--- config.mk ---
export PLATFORM = ihp-sg13g2
export DESIGN_NAME = pipeline_hazard_ctrl
export DESIGN_NICKNAME = d
export VERILOG_FILES = /design/src/rtl/arm_pkg.sv /design/src/rtl/pipeline_hazard_ctrl_sat_counter.sv /design/src/rtl/pipeline_hazard_ctrl.sv
export SDC_FILE = /design/constraint.sdc
export NUM_CORES = 1
export LEC_CHECK = 0
export ABC_AREA = 1
export BUFFER_PORTS_ARGS = -buffer_cell sg13g2_buf_2
export CELL_PAD_IN_SITES_DETAIL_PLACEMENT = 1
export CELL_PAD_IN_SITES_GLOBAL_PLACEMENT = 2
export CORE_UTILIZATION = 27
export CTS_CLUSTER_DIAMETER = 60
export DETAILED_ROUTE_END_ITERATION = 16
export GPL_TIMING_DRIVEN = 0
export MAX_ROUTING_LAYER = Metal4
export PLACE_DENSITY = 0.69
export SLEW_MARGIN = 20
export SYNTH_ARGS = -nofsm -noshare
export SYNTH_HDL_FRONTEND = slang
export SYNTH_HIERARCHICAL = 1
export SYNTH_SLANG_ARGS = --single-unit
--- constraint.sdc ---
create_clock -name clk -period 2 [get_ports clk]
set_clock_uncertainty 0.1 [all_clocks]
set_input_delay 0 -clock clk [delete_from_list [all_inputs] [get_ports clk]]
set_output_delay 0 -clock clk [all_outputs]
set_load 0.01 [all_outputs]
--- src/rtl/arm_pkg.sv ---
// rtl/arm_pkg.sv - shared pipeline sequencing types and constants
package arm_pkg;

    localparam int REG_ADDR_W_DEF = 4;

    typedef enum logic {
        ST_RUN      = 1'b0,
        ST_MEM_WAIT = 1'b1
    } ctrl_state_e;

    // mov r0, r0 - loaded by IF_reg on flush_if and by ID/EXE on bubble_ex
    localparam logic [31:0] NOP_INSTR = 32'hE1A0_0000;

endpackage

--- src/rtl/pipeline_hazard_ctrl_sat_counter.sv ---
// rtl/pipeline_hazard_ctrl_sat_counter.sv - saturating up-counter with synchronous clear
module sat_counter #(
    parameter int CNT_W = 16
) (
    input  logic             i_clk,
    input  logic             i_rst_n,
    input  logic             i_inc,
    input  logic             i_clr,
    output logic [CNT_W-1:0] o_cnt
);

    logic [CNT_W-1:0] r_cnt;

    always_ff @(posedge i_clk or negedge i_rst_n) begin
        if (!i_rst_n) begin
            r_cnt <= '0;
        end else if (i_clr) begin
            r_cnt <= '0;
        end else if (i_inc && (r_cnt != '1)) begin
            r_cnt <= r_cnt + 1'b1;
        end
    end

    assign o_cnt = r_cnt;

endmodule

--- src/rtl/pipeline_hazard_ctrl.sv ---
// rtl/pipeline_hazard_ctrl.sv - hazard/flush/memory-hold sequencer for the ARM pipeline
// FORWARDING_EN: when defined, only load-use hazards against EXE stall ID.
module pipeline_hazard_ctrl
    import arm_pkg::*;
#(
    parameter int REG_ADDR_W  = REG_ADDR_W_DEF,
    parameter int CNT_W       = 16,
    parameter int MEM_TIMEOUT = 255
) (
    input  logic                  clk,
    input  logic                  rst,
    input  logic                  id_valid,
    input  logic [REG_ADDR_W-1:0] id_src1,
    input  logic [REG_ADDR_W-1:0] id_src2,
    input  logic                  id_two_src,
    input  logic                  exe_wb_en,
    input  logic [REG_ADDR_W-1:0] exe_dest,
    input  logic                  exe_mem_read,
    input  logic                  mem_wb_en,
    input  logic [REG_ADDR_W-1:0] mem_dest,
    input  logic                  branch_taken,
    input  logic                  mem_req,
    input  logic                  mem_ready,
    output logic                  freeze_if,
    output logic                  flush_if,
    output logic                  bubble_ex,
    output logic                  hold_all,
    output logic                  mem_timeout,
    output logic [CNT_W-1:0]      stall_cnt,
    output logic [CNT_W-1:0]      flush_cnt
);

    localparam logic [CNT_W:0] TIMEOUT_LIM = (CNT_W+1)'(MEM_TIMEOUT);

    ctrl_state_e      r_state;
    ctrl_state_e      w_state_nxt;
    logic             r_timeout;
    logic             w_hazard;
    logic             w_freeze, w_flush, w_bubble, w_hold;
    logic             w_stall_inc, w_flush_inc, w_wait_inc, w_wait_clr;
    logic [CNT_W-1:0] w_wait_cnt;
    logic [CNT_W:0]   w_wait_next;
    logic             w_exe_hit;

    assign w_exe_hit = exe_wb_en & ((exe_dest == id_src1) | (id_two_src & (exe_dest == id_src2)));

`ifdef FORWARDING_EN
    assign w_hazard = id_valid & exe_mem_read & w_exe_hit;
`else
    logic w_mem_hit;
    logic w_unused_mem_read;
    assign w_unused_mem_read = exe_mem_read;
    assign w_mem_hit = mem_wb_en & ((mem_dest == id_src1) | (id_two_src & (mem_dest == id_src2)));
    assign w_hazard  = id_valid & (w_exe_hit | w_mem_hit);
`endif

    always_comb begin
        w_state_nxt = r_state;
        w_freeze    = 1'b0;
        w_flush     = 1'b0;
        w_bubble    = 1'b0;
        w_hold      = 1'b0;
        w_stall_inc = 1'b0;
        w_flush_inc = 1'b0;
        case (r_state)
            ST_RUN: begin
                if (mem_req && !mem_ready) begin
                    w_hold      = 1'b1;
                    w_freeze    = 1'b1;
                    w_state_nxt = ST_MEM_WAIT;
                end else if (branch_taken) begin
                    w_flush     = 1'b1;
                    w_bubble    = 1'b1;
                    w_flush_inc = 1'b1;
                end else if (w_hazard) begin
                    w_freeze    = 1'b1;
                    w_bubble    = 1'b1;
                    w_stall_inc = 1'b1;
                end
            end
            ST_MEM_WAIT: begin
                // EXE is frozen too, so a pending branch is acted on after the access
                w_hold   = 1'b1;
                w_freeze = 1'b1;
                if (mem_ready) begin
                    w_state_nxt = ST_RUN;
                end
            end
        endcase
    end

    always_ff @(posedge clk or negedge rst) begin
        if (!rst) begin
            r_state <= ST_RUN;
        end else begin
            r_state <= w_state_nxt;
        end
    end

    assign w_wait_inc  = (r_state == ST_MEM_WAIT);
    assign w_wait_clr  = (r_state == ST_MEM_WAIT) & mem_ready;
    assign w_wait_next = {1'b0, w_wait_cnt} + 1'b1;

    // Flag rises on the edge that ends the MEM_TIMEOUT-th waiting cycle
    always_ff @(posedge clk or negedge rst) begin
        if (!rst) begin
            r_timeout <= 1'b0;
        end else if (w_wait_inc && (w_wait_next >= TIMEOUT_LIM)) begin
            r_timeout <= 1'b1;
        end
    end

    sat_counter #(.CNT_W(CNT_W)) u_stall_cnt (
        .i_clk(clk), .i_rst_n(rst), .i_inc(w_stall_inc), .i_clr(1'b0), .o_cnt(stall_cnt)
    );

    sat_counter #(.CNT_W(CNT_W)) u_flush_cnt (
        .i_clk(clk), .i_rst_n(rst), .i_inc(w_flush_inc), .i_clr(1'b0), .o_cnt(flush_cnt)
    );

    sat_counter #(.CNT_W(CNT_W)) u_wait_cnt (
        .i_clk(clk), .i_rst_n(rst), .i_inc(w_wait_inc), .i_clr(w_wait_clr), .o_cnt(w_wait_cnt)
    );

    // Gate with reset so the controls drop at once, even while mem_req is high
    assign freeze_if   = w_freeze & rst;
    assign flush_if    = w_flush  & rst;
    assign bubble_ex   = w_bubble & rst;
    assign hold_all    = w_hold   & rst;
    assign mem_timeout = r_timeout;

endmodule

# Word level (Yosys, flattened, before mapping)
# Index checks and enable logic that the tools add are counted.
dict set report classes {
  add_sub_neg 4
  n_lt_le_gt_ge 1
  eq_ne 7
  n_mux 18
  n_bitwise 14
  n_reduce_logical 7
}
# op n
set op_table {}
lappend op_table {{16-bit by 1-bit adder with 16-bit output (second input constant)} 3}
lappend op_table {{16-bit != test (second input constant)} 3}
lappend op_table {{16-bit 2-to-1 mux} 2}
lappend op_table {{16-bit by 1-bit adder with 17-bit output (second input constant)} 1}
lappend op_table {{17-bit by 8-bit >= comparator with 1-bit output (second input constant)} 1}
lappend op_table {{4-bit equality test} 4}
lappend op_table {{1-bit 2-to-1 mux} 13}
lappend op_table {{1-bit bitwise AND} 10}
lappend op_table {{1-bit one-hot mux with 2 select lines} 3}
lappend op_table {{1-bit logical AND} 5}
lappend op_table {{1-bit bitwise OR} 3}
lappend op_table {{2-bit nonzero test} 1}
lappend op_table {{1-bit logical NOT} 1}
lappend op_table {{1-bit NOT} 1}
dict set report word_totals {
  ff_bits 50
  input_bits 26
  out_inout_bits 37
  elab_cells 56
}

# Longest topological paths before layout
# Gate-level depths: netlist (run 1).
dict set report depth {
  ltp_word 11
  depth_mapped 15
  ltp_nobuf 14
}

# Modules after synthesis
# The synthesis (run 1) kept the hierarchy.
# module n_inst cells_per_inst area_per_inst_um2 seq_area_each_um2
set by_module_without_submodules {}
lappend by_module_without_submodules {sat_counter 3 129 1692.8 783.8}
lappend by_module_without_submodules {pipeline_hazard_ctrl 1 74 771.1 98.0}

# Worst setup path after synthesis (run 1)
# No wires, ideal clock.
dict set report synth_timing {
  kind {register to register}
  from {reg u_flush_cnt.r_cnt[0], in the netlist u_flush_cnt/o_cnt[0]}
  to {reg u_flush_cnt.r_cnt[14], in the netlist u_flush_cnt/o_cnt[14]}
  setup_ns 0.119
  arrival_ns 1.504
  required_ns 1.781
  setup_slack_ns 0.277
  stages_incl_launch_ff 13
  path_buffers 1
  period_less_slack_ns 1.723
  cell_sequence {dfrbpq_1 nand2_2 nor3_2 nand4_1 nor3_2 nand4_1 nor3_2 nand3_1 nand2_2 nand2_2 buf_4 nand2_1 nand2_1}
}
dict set report synth_between {
  elab_chain_len 2
  elab_cells_between_ends 3
  classes_between {add/sub (1); eq/ne (1); reduce/logical (1)}
}
# element line_no
set synth_rtl {}
lappend synth_rtl {{from (decl)} pipeline_hazard_ctrl_sat_counter.sv:12} ;# logic [CNT_W-1:0] r_cnt;
lappend synth_rtl {{from (signal assigned)} pipeline_hazard_ctrl_sat_counter.sv:20} ;# r_cnt <= r_cnt + 1'b1;
lappend synth_rtl {{parallel branches: the longest is 2 deep, another holds 16-bit by 1-bit adder with 16-bit output} -}
# Several ways; the timed one is not identified.
# A chain may end at the register's enable or synchronous reset.

# Worst setup path in the final report (run 1)
dict set report layout_timing {
  from {reg u_wait_cnt.r_cnt[2], in the netlist u_wait_cnt/o_cnt[2]}
  to {reg u_wait_cnt.r_cnt[3], in the netlist u_wait_cnt/o_cnt[3]}
}
dict set report layout_between {
  elab_chain_len 3
  elab_cells_between_ends 6
  classes_between {add/sub (1); eq/ne (1); mux (2); reduce/logical (2)}
}
# element line_no
set layout_rtl {}
lappend layout_rtl {{from (decl)} pipeline_hazard_ctrl_sat_counter.sv:12}
lappend layout_rtl {{from (signal assigned)} pipeline_hazard_ctrl_sat_counter.sv:20}
lappend layout_rtl {{16-bit by 1-bit adder with 16-bit output or 16-bit != test (tied branches)} {pipeline_hazard_ctrl_sat_counter.sv:20, pipeline_hazard_ctrl_sat_counter.sv:19}}
lappend layout_rtl {{16-bit 2-to-1 mux or 1-bit logical AND (tied branches)} pipeline_hazard_ctrl_sat_counter.sv:19} ;# end else if (i_inc && (r_cnt != '1)) begin
lappend layout_rtl {{16-bit 2-to-1 mux or 2-bit nonzero test (tied branches)} -}
# Several ways; a longest one is shown, not always the timed one. The select of a mux whose other input is x is not followed.

==> results by group, run 1 <==
Outcome
  – Status: finished, final reports clean

CTS
  – CTS tree: done
  – Worst-case clock buffer depth: 2
  – Clock transition at path regs: 30 ps
  – Clock Latency Late Sink: 180 ps
  – CTS sink cnt: 50
  – CTS Root Cell: buf_8
  – H-tree depth: 3
  – Clock buffer count from CTS: 9

Synthesis
  – Post-Synthesis Cells: 461
  – Post-synth top area cell: dfrbpq_1
  – Main synth FF type: dfrbpq_1
  – Synthesized cell area: 0.00585 mm^2
  – Flops & latches, synth: 50
  – Synth Area per Inst: 12.7 um^2
  – Synth top area share: 0.419
  – Synth cell types: 23
  – Yosys warns: 6
  – Synth area leaders: dfrbpq_1 (42%), nand2_1 (14%), nor2_1 (7.9%)
  – Sequential cell area fraction in the yosys report: 0.419

Worst setup path
  – CP max-delay cell: dfrbpq_2
  – Max Fanout on Critical Path: 8
  – Crit-path max cell delay: 210 ps
  – Cell family with most CP delay: simple AND/OR/NAND/NOR gates
  – Worst Path Required: slightly below 2000 ps
  – CP Buf/Inv Count: 4
  – Critical path launch point type: register
  – WS Path Type: register to register
  – Data arrival time of the critical path: 1820 ps
  – Worst path most repeated cell: nor3_2
  – CP cell instances: inv_1 -> nor3_2 -> nand4_1 -> buf_2 -> nor3_2 -> nand4_1 -> nor3_2 -> nand3_1 -> nand2_2 -> nand2_2 -> buf_4 -> buf_2 -> nand2_1 -> nand2_1
  – Critical Path End Type: register
  – Critical Path Stages: 14
  – Worst r2r path cells: 14

STA
  – Hold slack: approximately 28 ps
  – Fmax: 0.536 GHz
  – Final max-slew violation count: 0
  – Slew margin rel.: 0.897
  – Tmin final: 1860 ps
  – Least-Margin Pin Slew: 258 ps
  – Endpoints failing setup: 0
  – Final hold violation count: 0
  – Pins over their fanout limit: 0
  – Ratio of final minimum period to clock period: 0.932

Place
  – Dpl cell area: 0.00654 mm^2
  – Final estimated routing congestion in global placement: ~0.6
  – PortBufs: 61
  – Dpl hpwl: 10,700 um

Cells and area
  – P&R area growth vs syn: 26.3%
  – Final core utilization: 0.350
  – Filler cells: 1,649
  – Most frequent cells in the layout: nand2_1 (112), buf_1 (82), buf_2 (68)
  – Ant diodes: 0
  – Nets: 644
  – Finished Cell Area: 0.00739 mm^2
  – Most common cell after layout, fill and taps aside: nand2_1
  – Fraction of layout cells with a size suffix above 1: 0.209

Floorplanning
  – Core area: roughly 0.021 mm^2
  – Cell row count: 38
  – Chip width: 182 um
  – Initial Util: 0.277
  – Ports: 63
  – Tap Cells: 0
  – Die area: 0.0332 mm^2
  – Die height: between 150 and 200 um

Pwr
  – Post-route total power: 0.00261 W
  – Pwr Density: 353 mW/mm^2
  – Leakage: 819 nW
  – Peak VDD IR: 8590 uV

Routing
  – Metal4 WL: 307 um
  – ANT nets after route: 0
  – Drt pass-1 iters: 4
  – Wire per inst: 23.5 um
  – Vias: around 3.4k
  – Vias/cell: 5.43
  – Wl on Metal2: 8350 um
  – DR WL Metal3: 5970 um
  – Wirelength, routed: 14,600 um
  – Drt drc: 0
  – Starting DRC count in detailed routing: around 130

Global routing
  – Gr ovfl total: 0
  – All-Layer GR Usage: 0.0839
  – First-pass GRT wire length: 23,400 um
  – Largest net degree at the start of global routing: 11
  – Antenna violations before repair: 0
  – Vias in the first global route: 3,681

Min path
  – Worst min path class: primary input to register
  – Hold Path Cell Cnt: 5

Run
  – Max cap viols: 0
[logic make-up after synthesis]
logic type | synth area share
AOI/OAI and AO/OA | 0.00993
other | 0.00124
xor gates and xnor gates | 0.0298
buffers and inverters | 0.0806
and+or+nand+nor | 0.460
DFF | 0.419
[repair_timing]
| item | 4_1_cts | 5_1_grt |
|---|---|---|
| hold endpoints to repair | 3 | 0 |
| gates resized for setup | 10 | 19 |
| hold buffers | 2 | 0 |
| setup endpoints to repair | 41 | 42 |
| setup buffers | 46 | 24 |
| pin swaps | 17 | 23 |
[path summary, 6_finish.rpt]
path / start / to / slack, ps
max in group asynchronous: rst / u_wait_cnt/o_cnt[12]$_DFFE_PN0P_ / 1240
max reg2reg: u_wait_cnt/o_cnt[2]$_DFFE_PN0P_ / u_wait_cnt/o_cnt[3]$_DFFE_PN0P_ / 140
min reg2reg: mem_timeout$_DFFE_PN0P_ / mem_timeout$_DFFE_PN0P_ / 190
min in group asynchronous: rst / u_wait_cnt/o_cnt[2]$_DFFE_PN0P_ / 240
min: id_valid / u_stall_cnt/o_cnt[0]$_DFFE_PN0P_ / 30
max: u_wait_cnt/o_cnt[2]$_DFFE_PN0P_ / u_wait_cnt/o_cnt[3]$_DFFE_PN0P_ / 140
[stage by stage]
step	setup WS [ps]	instances	TNS [ps]
after CTS	6.32	604	0
after detailed placement	-396	541	-9070
after global placement	-174	523	-4580
after floorplan	277	462	0
final	135	622	0
after global routing	-38.8	622	-352
[report_power, final]
part / internal [W] / switching (W)
Sequential: 0.00150 / 0.0000787
Clock: 0.000341 / 0.000266
Combinational: 0.000175 / 0.000244
[per-layer routing]
layer | share of wire | up-vias | global-route usage
Metal5 | 0 | - | -
Metal4 | 0.021 | 0 | 0.00189
Metal3 | 0.41 | 51 | 0.0917
Metal2 | 0.57 | 1495 | 0.156
Metal1 | - | 1834 | -
[registers in the layout, indices dropped and copies added (netlist names)]
name and cells:
r_state 1, mem_timeout 1, u_wait_cnt/o_cnt 16, u_flush_cnt/o_cnt 16
u_stall_cnt/o_cnt 16
[synthesized netlist by cell type, types with 3 or more instances]
library cell and n:
a21oi_1 4, buf_1 9, buf_2 3, buf_4 3, dfrbpq_1 50, inv_1 55, inv_2 5, nand2_1 113
nand2_2 15, nand3_1 51, nand4_1 11, nor2_1 64, nor2b_1 4, nor3_1 42, nor3_2 10, nor4_1 5
xor2_1 11
[cell type report]
cell class / instances / area (um^2) / share of cell area
inverter: 60 / 336 / 0.0454
multi-input combinational: 335 / 2940 / 0.397
clock buffer: 9 / 212 / 0.0287
tie: 2 / 14.5 / 0.00196
clock inverter: 6 / 32.7 / 0.00442
timing repair buffer: 145 / 1240 / 0.167
sequential: 50 / 2470 / 0.334
buffer: 15 / 151 / 0.0204
[tightest hold or removal path, stage by stage]
cell and delay [ps]:
buf_2 70, nand2_2 40, nor3_2 50, nand4_1 60, nand2_1 50
Note: power is estimated with default switching activity, not from simulation.
==> run 2: changes to the inputs <==
CORE_MARGIN = 25   (was unset)
PLACE_DENSITY = 0.68   (was 0.69)
SYNTH_HIERARCHICAL = unset   (was 1)
==> results by group, run 2 <==
Outcome
  – Status: finished, final reports clean

Synthesis
  – Synth cell types: 23
  – Main synth FF type: dfrbpq_1
  – Post-synth top area cell: dfrbpq_1
  – Yosys warns: 1
  – Sequential cell area fraction in the yosys report: 0.430
  – Synthesized cell area: 0.00569 mm^2
  – Synth top area share: 0.430
  – Top-count cell post-synth: nand2_1
  – Synth Net Count: approximately 450
  – Flops & latches, synth: 50
  – Commonest cells post-synth: nand2_1 (117), dfrbpq_1 (50), inv_1 (48)
  – Post-Synthesis Cells: approximately 420
  – Synth area leaders: dfrbpq_1 (43%), nand2_1 (15%), nand3_1 (6.4%)
  – Synth Area per Inst: 13.5 um^2

Cells and area
  – Finished Cell Area: between 0.006 and 0.007 mm^2
  – Fraction of layout cells with a size suffix above 1: 0.242
  – P&R area growth vs syn: 20.8%
  – Multi-input logic area: 0.00286 mm^2
  – Filler cells: 1,590
  – Most frequent cells in the layout: nand2_1 (113), buf_2 (64), inv_1 (53)
  – Reg area: 0.00246 mm^2
  – Final core utilization: 0.331
  – Most common cell after layout, fill and taps aside: nand2_1
  – Ant diodes: 0
  – Nets: 563

Pwr
  – Gate power share: 0.159
  – Leakage: 842 nW
  – P_int: 0.00202 W
  – Peak VDD IR: 17,000 uV
  – Post-route total power: around 0.0026 W
  – Pwr Density: between 300 and 400 mW/mm^2
  – Share of total power in sequential cells: 0.603
  – Switching Share: 0.231
  – Clock power frac: 0.238
  – Sw power: 0.000607 W

CTS
  – Worst-case clock buffer depth: 2
  – Clock transition at path regs: 30 ps
  – CTS tree: done
  – CTS Root Cell: buf_8
  – Clock Latency Late Sink: roughly 180 ps
  – H-tree depth: 3
  – Clock buffer count from CTS: 9
  – CTS sink cnt: 50

Routing
  – Drt drc: 0
  – Wirelength, routed: 13,800 um
  – Vias: 2,939
  – Drt pass-1 iters: 4
  – Wire per inst: 25.4 um
  – Starting DRC count in detailed routing: 116
  – Top layer used by detailed routing: Metal4
  – ANT nets after route: 0
  – Metal4 WL: 123 um
  – Vias/cell: 5.43
  – DR WL Metal3: 6290 um
  – Wl on Metal2: approximately 7300 um

Global routing
  – Vias in the first global route: 3,374
  – All-Layer GR Usage: 0.0696
  – Gr ovfl total: 0
  – First-pass GRT wire length: 22,400 um
  – Largest net degree at the start of global routing: 9
  – Antenna violations before repair: 0

Worst setup path
  – Worst path most repeated cell: nand2_2
  – Critical Path End Type: register
  – Crit-path max cell delay: 210 ps
  – Critical path launch point type: register
  – Data arrival time of the critical path: 1800 ps
  – Worst Path Required: approximately 2000 ps
  – CP cell instances: nand2_2 -> nor3_2 -> nand4_1 -> nor3_2 -> nand3_1 -> nor3_2 -> nand3_1 -> buf_4 -> nand2_2 -> buf_8 -> buf_4 -> nand2_2 -> nand2_2
  – Max Fanout on Critical Path: 8
  – WS Path Type: register to register
  – CP max-delay cell: dfrbpq_2

STA
  – Fmax: 0.545 GHz
  – Final hold violation count: 0
  – Tmin final: 1840 ps
  – Slew margin rel.: 0.894
  – Pins over their fanout limit: 0
  – Endpoints failing setup: 0
  – Final max-slew violation count: 0
  – Least-Margin Pin Slew: 266 ps
  – Hold slack: 58.4 ps
  – Ratio of final minimum period to clock period: 0.918

Floorplanning
  – Die height: 195 um
  – Initial Util: 0.274
  – Cell row count: 38
  – Ports: 63
  – Core area: 0.0208 mm^2
  – Tap Cells: 0
  – Chip width: 195 um
  – Die area: 0.0381 mm^2

Run
  – Max cap viols: 0

Min path
  – Worst min path class: primary input to register

Place
  – PortBufs: 61
  – Dpl cell area: 0.00638 mm^2
  – Final estimated routing congestion in global placement: a little under 0.7
  – Dpl hpwl: 10,900 um
run 2: final timing paths:
| path | start | slack, ps | end | depth (start not counted) |
|---|---|---|---|---|
| max | u_flush_cnt.o_cnt[0]$_DFFE_PN0P_ | 160 | u_flush_cnt.o_cnt[3]$_DFFE_PN0P_ | 13 |
| min | id_valid | 60 | u_stall_cnt.o_cnt[15]$_DFFE_PN0P_ | 5 |
| max reg2reg | u_flush_cnt.o_cnt[0]$_DFFE_PN0P_ | 160 | u_flush_cnt.o_cnt[3]$_DFFE_PN0P_ | 13 |
| min reg2reg | mem_timeout$_DFFE_PN0P_ | 190 | mem_timeout$_DFFE_PN0P_ | 1 |
| max in group asynchronous | rst | 1140 | u_flush_cnt.o_cnt[1]$_DFFE_PN0P_ | 4 |
| min in group asynchronous | rst | 110 | u_stall_cnt.o_cnt[6]$_DFFE_PN0P_ | 2 |
run 2: cell families after synthesis:
family | Yosys count | synth area share
simple gates | 255 | 0.379
buf+inv | 59 | 0.0714
xor+xnor | 25 | 0.0637
compound gates | 34 | 0.0554
flops | 50 | 0.430
run 2: power by group through the flow:
stage	Sequential [W]	Combinational, W	Clock (W)
6_report	0.00158	0.000418	0.000624
5_1_grt	0.00160	0.000475	0.000677
4_1_cts	0.00158	0.000420	0.000641
3_5_place_dp	0.00159	0.000409	0
3_3_place_gp	0.00158	0.000380	0
2_1_floorplan	0.00158	0.000223	0
run 2: cell type report:
type / instances / share of cell area
inverter: 48 / 0.0383
multi-input combinational: 314 / 0.416
clock buffer: 9 / 0.0309
buffer: 11 / 0.0211
clock inverter: 6 / 0.00475
sequential: 50 / 0.358
timing repair buffer: 103 / 0.131
run 2: metal layers:
metal / GRT usage / vias up
Metal1: - / 1611
Metal2: 0.118 / 1310
Metal3: 0.0859 / 18
Metal4: 0 / 0
Metal5: - / -
run 2: worst max-delay path, delay by kind of cell, from the launching register on:
family,cells,cell delay (ps)
DFF,1,210
and+or+nand+nor,10,1080
buffers and inverters,3,330
run 2: timing repair:
item / 4_1_cts / 5_1_grt
setup endpoints to repair: 30 / 34
endpoints found under the hold margin: 3 / 0
pin swaps: 8 / 11
resized for setup: 7 / 15
setup buffers: 8 / 13
hold buffers: 2 / 0
run 2: through the flow:
stage	setup WS, ps	TNS (ps)	cells
after floorplan	265	0	423
after global placement	2.00	0	484
after detailed placement	-332	-6000	503
after CTS	10.3	0	528
after global routing	-19.9	-159	541
final	164	0	541
==> run 3: changes to the inputs <==
CORE_UTILIZATION = 35   (was 27)
PLACE_DENSITY = 0.85   (was 0.68)
==> results by group, run 3 (same netlist as run 2, synthesis figures left out) <==
Global routing
  – Antenna violations before repair: 0
  – Largest net degree at the start of global routing: 9
  – Vias in the first global route: around 3.2k
  – All-Layer GR Usage: 0.0804
  – First-pass GRT wire length: 21,000 um
  – Gr ovfl total: 0

Worst setup path
  – Critical path launch point type: register
  – RR Endpoint: u_flush_cnt.o_cnt[11]$_DFFE_PN0P_
  – R2R setup slack: 150 ps
  – Max Fanout on Critical Path: 8
  – Crit-path max cell delay: 230 ps
  – Data arrival time of the critical path: 1870 ps
  – CP max-delay cell: dfrbpq_2
  – WS Path Type: register to register
  – Worst path most repeated cell: nand2_2
  – CP cell instances: nand2_2 -> nor3_2 -> nand4_1 -> nor3_2 -> nand3_1 -> nor3_2 -> nand3_1 -> buf_4 -> nand2_2 -> buf_8 -> buf_4 -> nand2_2 -> nand2_2
  – Critical Path End Type: register
  – Worst r2r path cells: 13
  – Critical R2R Launch: u_flush_cnt.o_cnt[0]$_DFFE_PN0P_
  – Worst Path Required: slightly above 2000 ps

Pwr
  – Leakage: 537 nW
  – Gate power share: 0.178
  – Clock power frac: 0.175
  – Peak VDD IR: roughly 8600 uV
  – Post-route total power: 0.00243 W
  – Switching Share: 0.238
  – Sw power: approximately 0.00058 W
  – P_int: 0.00185 W
  – Share of total power in sequential cells: 0.647
  – Pwr Density: 357 mW/mm^2

Cells and area
  – Reg area: 0.00246 mm^2
  – Most common cell after layout, fill and taps aside: nand2_1
  – Filler cells: 1,194
  – Fraction of layout cells with a size suffix above 1: 0.245
  – Ant diodes: 0
  – Multi-input logic area: roughly 0.0029 mm^2
  – Most frequent cells in the layout: nand2_1 (112), buf_2 (66), inv_1 (52)
  – Fin cells: 539
  – P&R area growth vs syn: 19.5%
  – Nets: 561

Place
  – # placed instances: around 500
  – Final estimated routing congestion in global placement: 0.639
  – PortBufs: 61
  – Dpl hpwl: 10,200 um

Routing
  – Drt pass-1 iters: 4
  – Metal4 WL: between 40 and 50 um
  – Wire per inst: about 24 um
  – DR WL Metal3: 6070 um
  – Vias/cell: 5.49
  – Wirelength, routed: ~13,000 um
  – ANT nets after route: 0
  – Vias: 2,960
  – Starting DRC count in detailed routing: roughly 110
  – Wl on Metal2: 7040 um
  – Drt drc: 0
  – Top layer used by detailed routing: Metal4

Min path
  – Worst min path class: primary input to asynchronous set/reset pin

Floorplanning
  – Tap Cells: 0
  – Core area: about 0.016 mm^2
  – Chip width: 178 um
  – Initial Util: 0.360
  – Die height: between 150 and 200 um
  – Die area: 0.0315 mm^2
  – Ports: between 60 and 70
  – Cell row count: 33

STA
  – Tmin final: 1850 ps
  – Endpoints failing setup: 0
  – Final max-slew violation count: 0
  – Slew margin rel.: 0.899
  – Pins over their fanout limit: 0
  – Least-Margin Pin Slew: 254 ps
  – Hold slack: 23.9 ps
  – Ratio of final minimum period to clock period: 0.923
  – Final hold violation count: 0
  – Fmax: 0.542 GHz

CTS
  – Worst-case clock buffer depth: 2
  – H-tree depth: 3
  – CTS sink cnt: 50
  – Clock Latency Late Sink: approximately 240 ps
  – CTS tree: done
  – CTS Root Cell: buf_4
  – Clock buffer count from CTS: 9
  – Clock transition at path regs: roughly 50 ps

Run
  – Max cap viols: 0

Outcome
  – Status: finished, final reports clean
## run 3: cell types whose count changed in the layout (fill, tap and decap cells not counted), sizes merged
cell,before,now
buf,121,117
dlygate4sd3,2,4
## run 3: critical path, delay by kind of cell (launching register included)
| kind | cells | cell delay (ps) |
|---|---|---|
| buffers and inverters | 3 | 320 |
| AND/OR/NAND/NOR | 10 | 1070 |
| flip-flops | 1 | 230 |
## run 3: worst max-delay path by stage
stage / startpoint / cells past startpoint / endpoint / slack [ps]
floorplan: u_flush_cnt.o_cnt[0]$_DFFE_PN0P_ / 12 / u_flush_cnt.o_cnt[4]$_DFFE_PN0P_ / 270
global placement: u_flush_cnt.o_cnt[0]$_DFFE_PN0P_ / 12 / u_flush_cnt.o_cnt[4]$_DFFE_PN0P_ / 20
detailed placement: u_flush_cnt.o_cnt[0]$_DFFE_PN0P_ / 13 / u_flush_cnt.o_cnt[11]$_DFFE_PN0P_ / -300
CTS: u_stall_cnt.o_cnt[0]$_DFFE_PN0P_ / 13 / u_stall_cnt.o_cnt[0]$_DFFE_PN0P_ / 2
global route: u_stall_cnt.o_cnt[1]$_DFFE_PN0P_ / 13 / u_stall_cnt.o_cnt[0]$_DFFE_PN0P_ / -30
finish: u_flush_cnt.o_cnt[0]$_DFFE_PN0P_ / 13 / u_flush_cnt.o_cnt[11]$_DFFE_PN0P_ / 150
## run 3: cell type report
class / instances / area share
buffer: 11 / 0.0213
clock buffer: 9 / 0.0192
inverter: 48 / 0.0389
sequential: 50 / 0.361
multi-input combinational: 314 / 0.421
clock inverter: 6 / 0.00480
timing repair buffer: 101 / 0.133
## run 3: through the flow
stage,area (um^2),setup TNS [ps],setup slack [ps],utilization
3_3_place_gp,6250,0,24.8,0.395
6_report,6800,0,154,0.430
4_1_cts,6690,0,2.02,0.423
5_1_grt,6800,-153,-27.9,0.430
3_5_place_dp,6380,-5290,-305,0.404
2_1_floorplan,5690,0,265,-
## run 3: layer usage
| layer | GRT usage | vias to the layer above |
|---|---|---|
| Metal1 | - | 1605 |
| Metal3 | 0.0959 | 10 |
| Metal5 | - | - |
| Metal4 | 0 | 0 |
| Metal2 | 0.141 | 1345 |
## run 3: repair_timing
action / in CTS / in global routing
hold buffers: 4 / 0
pin swaps: 9 / 8
setup buffers: 9 / 8
gates resized for setup: 6 / 17
setup endpoints to repair: 29 / 30
endpoints found under the hold margin: 5 / 0
## run 3: power by group through the flow
| stage | Clock, W | Sequential, W | Combinational, W |
|---|---|---|---|
| finish | 0.000425 | 0.00157 | 0.000433 |
| global route | 0.000482 | 0.00158 | 0.000481 |
| CTS | 0.000441 | 0.00157 | 0.000411 |
| detailed placement | 0 | 0.00159 | 0.000399 |
| global placement | 0 | 0.00158 | 0.000370 |
| floorplan | 0 | 0.00158 | 0.000223 |
